## config.mk

```make
export PLATFORM = ihp-sg13g2
export DESIGN_NAME = branch_predictor_flat
export DESIGN_NICKNAME = d
export VERILOG_FILES = /design/src/rtl/branch_predictor_if.sv /design/src/rtl/branch_predictor.sv /design/src/flat_wrapper.sv
export SDC_FILE = /design/constraint.sdc
export NUM_CORES = 2
export LEC_CHECK = 0
export BUFFER_PORTS_ARGS = -buffer_cell sg13g2_buf_2
export CAP_MARGIN = 30
export CELL_PAD_IN_SITES_DETAIL_PLACEMENT = 0
export CELL_PAD_IN_SITES_GLOBAL_PLACEMENT = 1
export CORE_ASPECT_RATIO = 1.25
export CORE_MARGIN = 18
export CORE_UTILIZATION = 29
export DETAILED_ROUTE_END_ITERATION = 16
export GPL_ROUTABILITY_DRIVEN = 1
export HOLD_SLACK_MARGIN = 0.15
export PLACE_DENSITY_LB_ADDON = 0.1
export SLEW_MARGIN = 40
export SYNTH_ARGS = -nofsm -noshare
export SYNTH_HDL_FRONTEND = slang
export SYNTH_SLANG_ARGS = --single-unit
```

## constraint.sdc

```tcl
create_clock -name clk -period 10.4 [get_ports clk]
set_clock_uncertainty 0.05 [all_clocks]
set_input_delay 2.08 -clock clk [delete_from_list [all_inputs] [get_ports clk]]
set_output_delay 2.08 -clock clk [all_outputs]
set_load 0.01 [all_outputs]
```

## src/rtl/branch_predictor_if.sv

```systemverilog
// branch_predictor_if: fetch lookup and execute resolution signals of the branch predictor.
//   Fetch:   pcF -> predTakenF, predTargetF
//   Execute: updateE, isJumpE, pcE, takenE, targetE, predTakenE, predTargetE -> mispredictE, recoverPCE
//   Stats:   branchCount, mispredCount
//   slave = predictor side, master = pipeline side.
interface branch_predictor_if #(
    parameter int ADDR_WIDTH = 32,
    parameter int CNT_WIDTH  = 32
);
    logic                  predTakenF;
    logic [ADDR_WIDTH-1:0] pcF;
    logic [ADDR_WIDTH-1:0] predTargetF;
    logic                  updateE;
    logic                  isJumpE;
    logic [ADDR_WIDTH-1:0] pcE;
    logic                  takenE;
    logic [ADDR_WIDTH-1:0] targetE;
    logic                  predTakenE;
    logic [ADDR_WIDTH-1:0] predTargetE;
    logic                  mispredictE;
    logic [ADDR_WIDTH-1:0] recoverPCE;
    logic [CNT_WIDTH-1:0]  branchCount;
    logic [CNT_WIDTH-1:0]  mispredCount;

    modport slave (
        input  pcF, updateE, isJumpE, pcE, takenE, targetE, predTakenE, predTargetE,
        output predTakenF, predTargetF, mispredictE, recoverPCE, branchCount, mispredCount
    );

    modport master (
        output pcF, updateE, isJumpE, pcE, takenE, targetE, predTakenE, predTargetE,
        input  predTakenF, predTargetF, mispredictE, recoverPCE, branchCount, mispredCount
    );
endinterface

```

## src/rtl/branch_predictor.sv

```systemverilog
// branch_predictor: direct-mapped BTB with 2-bit saturating counters and branch/mispredict statistics.
//   clk, rst : clock, asynchronous active-high reset
//   bp       : branch_predictor_if.slave (fetch lookup, execute update/redirect, perf counters)
module branch_predictor #(
    parameter int         ADDR_WIDTH   = 32,
    parameter int         ENTRIES      = 16,
    parameter logic [1:0] COUNTER_INIT = 2'b01,
    parameter int         CNT_WIDTH    = 32
) (
    input logic               clk,
    input logic               rst,
    branch_predictor_if.slave bp
);
    localparam int IDX   = $clog2(ENTRIES);
    localparam int TAG_W = ADDR_WIDTH - IDX - 2;

    logic                  valid   [ENTRIES];
    logic [TAG_W-1:0]      tags    [ENTRIES];
    logic [ADDR_WIDTH-1:0] targets [ENTRIES];
    logic [1:0]            ctrs    [ENTRIES];

    logic [IDX-1:0]   idxF, idxE;
    logic [TAG_W-1:0] tagF, tagE;
    logic             hitF, hitE;

    assign idxF = bp.pcF[IDX+1:2];
    assign tagF = bp.pcF[ADDR_WIDTH-1:IDX+2];
    assign idxE = bp.pcE[IDX+1:2];
    assign tagE = bp.pcE[ADDR_WIDTH-1:IDX+2];
    assign hitF = valid[idxF] && tags[idxF] == tagF;
    assign hitE = valid[idxE] && tags[idxE] == tagE;

    // Lookup sees the table as it was before this cycle's update; no bypass.
    assign bp.predTakenF  = hitF && ctrs[idxF][1];
    assign bp.predTargetF = bp.predTakenF ? targets[idxF] : bp.pcF + ADDR_WIDTH'(4);
    assign bp.mispredictE = bp.updateE && ((bp.predTakenE != bp.takenE) ||
                                           (bp.takenE && bp.predTargetE != bp.targetE));
    assign bp.recoverPCE  = bp.takenE ? bp.targetE : bp.pcE + ADDR_WIDTH'(4);

    always_ff @(posedge clk or posedge rst) begin
        if (rst) begin
            for (int i = 0; i < ENTRIES; i++) begin
                valid[i] <= 1'b0;
                ctrs[i]  <= COUNTER_INIT;
            end
            bp.branchCount  <= '0;
            bp.mispredCount <= '0;
        end else begin
            if (bp.updateE) begin
                if (hitE)
                    ctrs[idxE] <= bp.takenE ? (ctrs[idxE] == 2'd3 ? 2'd3 : ctrs[idxE] + 2'd1)
                                            : (ctrs[idxE] == 2'd0 ? 2'd0 : ctrs[idxE] - 2'd1);
                else if (bp.takenE) begin
                    valid[idxE] <= 1'b1;
                    ctrs[idxE]  <= bp.isJumpE ? 2'd3 : 2'd2;
                end
            end
            if (bp.updateE && !(&bp.branchCount))
                bp.branchCount <= bp.branchCount + CNT_WIDTH'(1);
            if (bp.mispredictE && !(&bp.mispredCount))
                bp.mispredCount <= bp.mispredCount + CNT_WIDTH'(1);
        end
    end

    // Tag/target need no reset: valid guards them. Any taken update (hit or allocate)
    // writes both; on a hit the tag is rewritten with the same value.
    always_ff @(posedge clk) begin
        if (!rst && bp.updateE && bp.takenE) begin
            tags[idxE]    <= tagE;
            targets[idxE] <= bp.targetE;
        end
    end
endmodule

```

## src/flat_wrapper.sv

```systemverilog
// flat-port wrapper written by rule: the top's interface ports become plain ports
module branch_predictor_flat 
#(
    parameter int         ADDR_WIDTH   = 32,
    parameter int         ENTRIES      = 16,
    parameter logic [1:0] COUNTER_INIT = 2'b01,
    parameter int         CNT_WIDTH    = 32
)
  (clk, rst, bp_pcF, bp_updateE, bp_isJumpE, bp_pcE, bp_takenE, bp_targetE, bp_predTakenE, bp_predTargetE, bp_predTakenF, bp_predTargetF, bp_mispredictE, bp_recoverPCE, bp_branchCount, bp_mispredCount);
  branch_predictor_if #(.ADDR_WIDTH(ADDR_WIDTH), .CNT_WIDTH(CNT_WIDTH)) bp_i ();
  input logic clk;
  input logic rst;
  input wire logic [$bits(bp_i.pcF)-1:0] bp_pcF;
  input wire logic [$bits(bp_i.updateE)-1:0] bp_updateE;
  input wire logic [$bits(bp_i.isJumpE)-1:0] bp_isJumpE;
  input wire logic [$bits(bp_i.pcE)-1:0] bp_pcE;
  input wire logic [$bits(bp_i.takenE)-1:0] bp_takenE;
  input wire logic [$bits(bp_i.targetE)-1:0] bp_targetE;
  input wire logic [$bits(bp_i.predTakenE)-1:0] bp_predTakenE;
  input wire logic [$bits(bp_i.predTargetE)-1:0] bp_predTargetE;
  output wire logic [$bits(bp_i.predTakenF)-1:0] bp_predTakenF;
  output wire logic [$bits(bp_i.predTargetF)-1:0] bp_predTargetF;
  output wire logic [$bits(bp_i.mispredictE)-1:0] bp_mispredictE;
  output wire logic [$bits(bp_i.recoverPCE)-1:0] bp_recoverPCE;
  output wire logic [$bits(bp_i.branchCount)-1:0] bp_branchCount;
  output wire logic [$bits(bp_i.mispredCount)-1:0] bp_mispredCount;
  assign bp_i.pcF = bp_pcF;
  assign bp_i.updateE = bp_updateE;
  assign bp_i.isJumpE = bp_isJumpE;
  assign bp_i.pcE = bp_pcE;
  assign bp_i.takenE = bp_takenE;
  assign bp_i.targetE = bp_targetE;
  assign bp_i.predTakenE = bp_predTakenE;
  assign bp_i.predTargetE = bp_predTargetE;
  assign bp_predTakenF = bp_i.predTakenF;
  assign bp_predTargetF = bp_i.predTargetF;
  assign bp_mispredictE = bp_i.mispredictE;
  assign bp_recoverPCE = bp_i.recoverPCE;
  assign bp_branchCount = bp_i.branchCount;
  assign bp_mispredCount = bp_i.mispredCount;
  branch_predictor #(.ADDR_WIDTH(ADDR_WIDTH), .ENTRIES(ENTRIES), .COUNTER_INIT(COUNTER_INIT), .CNT_WIDTH(CNT_WIDTH)) u_core (.clk(clk), .rst(rst), .bp(bp_i));
endmodule
```

**Yosys cells after proc, flatten, opt, wreduce, memory -nomap -nowiden**

Memory sizes are Yosys's and may differ from the RTL's.
Cells that the tools add are included.

- Output and inout bits: 130
- Bits in writable memories: 928
- Bits in registers: 112
- Memories: 2
- Bits of input ports: 134

- Bitwise operators: 4
- Reduce and logical (&&, ||, !) cells: 20
- Order comparisons: 3
- Equal/unequal tests: 5
- Multiplexer cells: 28
- Add/sub/neg operators: 6

Memories:

| name | depth | bits a word | rd ports | clocked after Yosys merged registers in | write ports | RTL line | text |
|---|---|---|---|---|---|---|---|
| u_core.targets | 16 | 32 | 1 | 0 | 1 | branch_predictor.sv:19 | `logic [ADDR_WIDTH-1:0] targets [ENTRIES];` |
| u_core.tags | 16 | 26 | 2 | 0 | 1 | branch_predictor.sv:18 | `logic [TAG_W-1:0] tags [ENTRIES];` |

Operators with widths:

| kind | count |
|---|---|
| $mux W32 | 4 |
| $add A32 B1 Y32 const B | 2 |
| $add A32 B3 Y32 const B | 2 |
| $bwmux W32 | 2 |
| $reduce_and A32 Y1 | 2 |
| $eq A26 B26 Y1 | 2 |
| $ne A32 B32 Y1 | 1 |
| $bmux W2 S4 | 2 |
| $mux W2 | 8 |
| $or A16 B16 Y16 | 1 |
| $ge A5 B5 Y1 const B | 2 |
| $logic_and A1 B1 Y1 | 10 |
| $not A4 Y5 | 2 |
| $bmux W1 S4 | 2 |
| $demux W2 S4 | 1 |
| $mux W1 | 8 |
| $lt A5 B1 Y1 const B | 1 |
| $demux W1 S4 | 1 |
| $logic_not A1 Y1 | 3 |
| $reduce_and A3 Y1 | 1 |
| $add A2 B1 Y2 const B | 1 |
| $eq A2 B2 Y1 const B | 1 |
| $logic_not A2 Y1 | 1 |
| $reduce_and A2 Y1 | 1 |
| other kinds (5) | 5 |

**Longest topological paths before layout**

- Depth after elaboration: 9
- Depth in mapped cells: 15
- Depth with buffers taken out: 10

**Worst setup path before layout**

Ideal clock, no wire load.

- Kind: input to output
- Start point: input bp_pcF[4]
- End point: output bp_predTargetF[31]
- Arrival time: 3852 ps
- Path buffers: 5
- Slack: 4418 ps
- Stages on the path: 15
- Path through: buf_8 and4_1 buf_8 nand4_1 buf_4 nor3_2 buf_8 and4_2 and4_1 and3_2 and3_2 buf_8 nand4_1 xnor2_1 mux2_1

- Word-level cells in the longest chain between the ends: 7
- Elaborated cells between the ends (all ways): 14
- Classes of those cells: add/sub (1); eq/ne (1); mux (7); bitwise (1); reduce/logical (2); memory (2)

RTL lines:

| item | RTL line | text |
|---|---|---|
| start: declaration | flat_wrapper.sv:13 | `input wire logic [$bits(bp_i.pcF)-1:0] bp_pcF;` |
| branches (longest 6 deep; another with $mem_v2 Z16 W26) | - |  |
| $mux W32 * | branch_predictor.sv:35 | `assign bp.predTargetF = bp.predTakenF ? targets[idxF] : bp.pcF + ADDR_WIDTH'(4);` |
| end: declaration | flat_wrapper.sv:22 | `output wire logic [$bits(bp_i.predTargetF)-1:0] bp_predTargetF;` |

Mark *: on every way between the ends. The select of a mux whose other input is x is not followed.

**Final worst setup path**

- Start point: input bp_pcF[2]
- End point: output bp_predTargetF[7]

Same word-level chain as after synthesis.

==> summary.txt <==
Outcome: finished, violations left
Failing checks: fanout limit
Routed WL per cell: 53.05 µm
Worst-path maximum fanout: 8
Metal4 wire length: 4372 µm
Cell variety after synth: 41
Slew margin rel.: 0.5342
Sequential area share after synthesis: 0.5150
First-pass GRT wire length: 371300 µm
Placed Instance Area: 106700 µm²
TritonCTS clock tree: built
Crit path DAT: 5770 ps
Die Wd: 558.4 µm
Final slew viol count: 0
Setup violators final: 0
Final Cell Area: 115000 µm²
Final cell count without fillers: 5194
Routability-driven placement congestion ratio: 0.5098
Metal3 WL: 127000 µm
Total power: 11.42 mW
Most common cell after layout, fill and taps aside: mux2_1
Largest net degree at the start of global routing: 17
Hold WS: 240.9 ps
Pwr dens: 99.31 nW/µm²
Worst skew pair latency: 440 ps
Vias in the first global route: 36840
Clock Tree Root: buf_16
Total Die Area: 384700 µm²
Share of layout cells above drive strength 1: 0.09397
DP Cell Count: 5012
# IOs: 264
Final ANT Viol Nets: 0
Final Util: 0.3389
Final worst setup slack: 2505 ps
Yosys reg bits: 1040
Sequential cell area: 50950 µm²
Critical path type: in2out
Setup_tns: 0 ps
Post-Synthesis Cells: 3798
Residual DRC count: 0
Hold path depth: 1
Endpoint, Worst Hold: u_core.bp.mispredCount[1]
Hold Path Class: reg2reg
DPL Wire Length: 212300 µm
Final Critical Period: 7895 ps
TritonRoute pass-1 iters: 6
Clock sinks: 1040
Tap Count: 0
Reg-to-reg slack, setup: 7610 ps
Die Ht: 689 µm
Max-fanout violation count: 1
Ys flop type: dfrbpq_1
Placement row count: 172
FF-to-FF Start: u_core.tags[10][16]
Antenna violations before repair: 11
Count of final hold-check violations: 0
Peak Freq: 126.7 MHz
Hold Path Origin: u_core.bp.mispredCount[1]
PortBufs: 263
Most frequent cells in the layout: mux2_1, dfrbpq_1, tiehi
DP Worst Slack: 2388 ps
Cts bufs inserted: 179
Max IR drop VDD: 2.457 mV
Warning count from the yosys run: 1
Metal2 WL: 144000 µm
All-layer global routing usage: 0.09085
CP endpoint kind: output port
Leak pwr: 14740 nW
Htree depth: 5
Max_cap viols: 0
Critical Path RT: 8270 ps
Post_cts resized: 0
CP Launch Type: input pin
Leading area contributor after synthesis: dfrbpq_1
# fillers: 20970
DRT Wirelength: 275500 µm
Post-CTS Setup Inserts: 0
Clock transition at path regs: 20 ps
Reg2Reg Depth: 12
Worst r2r dst: u_core.ctrs[18]
DR vias: 33640
Dominant cells by area after synthesis: dfrbpq_1, mux2_1, mux4_1
Number of DRC markers in iteration 0: 1835
Remaining Overflow, GRT: 0
Hold buffers post-CTS: 0
Initial core utilization: 0.2916
Multi-input logic area: 42890 µm²
Layout Nets: 5327
Post-Syn Area: 98930 µm²
Final Cycle Share: 0.7592
Clk buf depth: 4
Pin slew with the least headroom to its limit: 1168 ps
Vias/cell: 6.477
Syn avg cell area: 26.05 µm²
Layout area overhead: 16.21%
Core area: 339200 µm²
RSZ-0062 raised after global routing: no
Synth top area share: 0.5150
[per-layer routing]
metal | vias to the layer above | global-route usage | share of wire
Metal1 | 17080 | - | -
Metal2 | 16160 | 0.2141 | 0.52
Metal3 | 391 | 0.1528 | 0.46
Metal4 | 7 | 0.001706 | 0.016
Metal5 | - | 0.0001749 | 0.00067
[how the worst max path moves through the flow]
stage	slack (ps)	to	cells past startpoint	start
3_5_place_dp	2390	bp_predTargetF[7]	17	bp_pcF[2]
2_1_floorplan	4420	bp_predTargetF[31]	15	bp_pcF[4]
3_3_place_gp	2390	bp_predTargetF[7]	17	bp_pcF[2]
4_1_cts	2400	bp_predTargetF[7]	17	bp_pcF[2]
6_report	2500	bp_predTargetF[7]	15	bp_pcF[2]
5_1_grt	2160	bp_predTargetF[7]	17	bp_pcF[2]
[logic make-up after synthesis]
family	synth area share
compound gates	0.01562
mux	0.3485
xor+xnor	0.02876
other cells	0.00007336
simple gates	0.04013
buf+inv	0.05194
flops	0.5150
[cell usage after synthesis (39+ instances only)]
cell type,count
buf_1,276
buf_2,85
buf_8,46
dfrbpq_1,1040
inv_1,51
mux2_1,1083
mux4_1,389
nand2_1,104
nand3_1,42
nand4_1,43
nor2_1,62
nor3_1,39
o21ai_1,70
xnor2_1,140
xor2_1,56
[sequential cells by signal, summed over array words and instances, names as in the netlist]
register,count
u_core.targets,512
u_core.ctrs,32
u_core.bp.branchCount,32
u_core.bp.mispredCount,32
u_core.valid,16
u_core.tags,416
[cell type report]
cell class,count,share of cell area
multi-input combinational,2251,0.3731
inverter,52,0.002509
antenna,1,0.00004735
tie,928,0.05858
clock buffer,181,0.07142
timing repair buffer,741,0.05120
sequential,1040,0.4432
[critical path, cell delays in order]
cell and delay (ps):
buf_2 190, buf_2 300, buf_2 260, buf_1 300, buf_1 410, mux4_1 330
mux4_1 210, xnor2_1 150, nand4_1 150, nor3_1 130, nand3_1 380, buf_1 310
buf_1 260, mux2_1 190, buf_2 90
[power breakdown]
group / total, mW / internal [mW] / switching [mW]
Combinational: 1.15 / 0.650 / 0.504
Clock: 3.88 / 2.53 / 1.34
Sequential: 6.38 / 6.13 / 0.250
Total: 11.4 / 9.31 / 2.09
(Power assumes the default switching activity.)
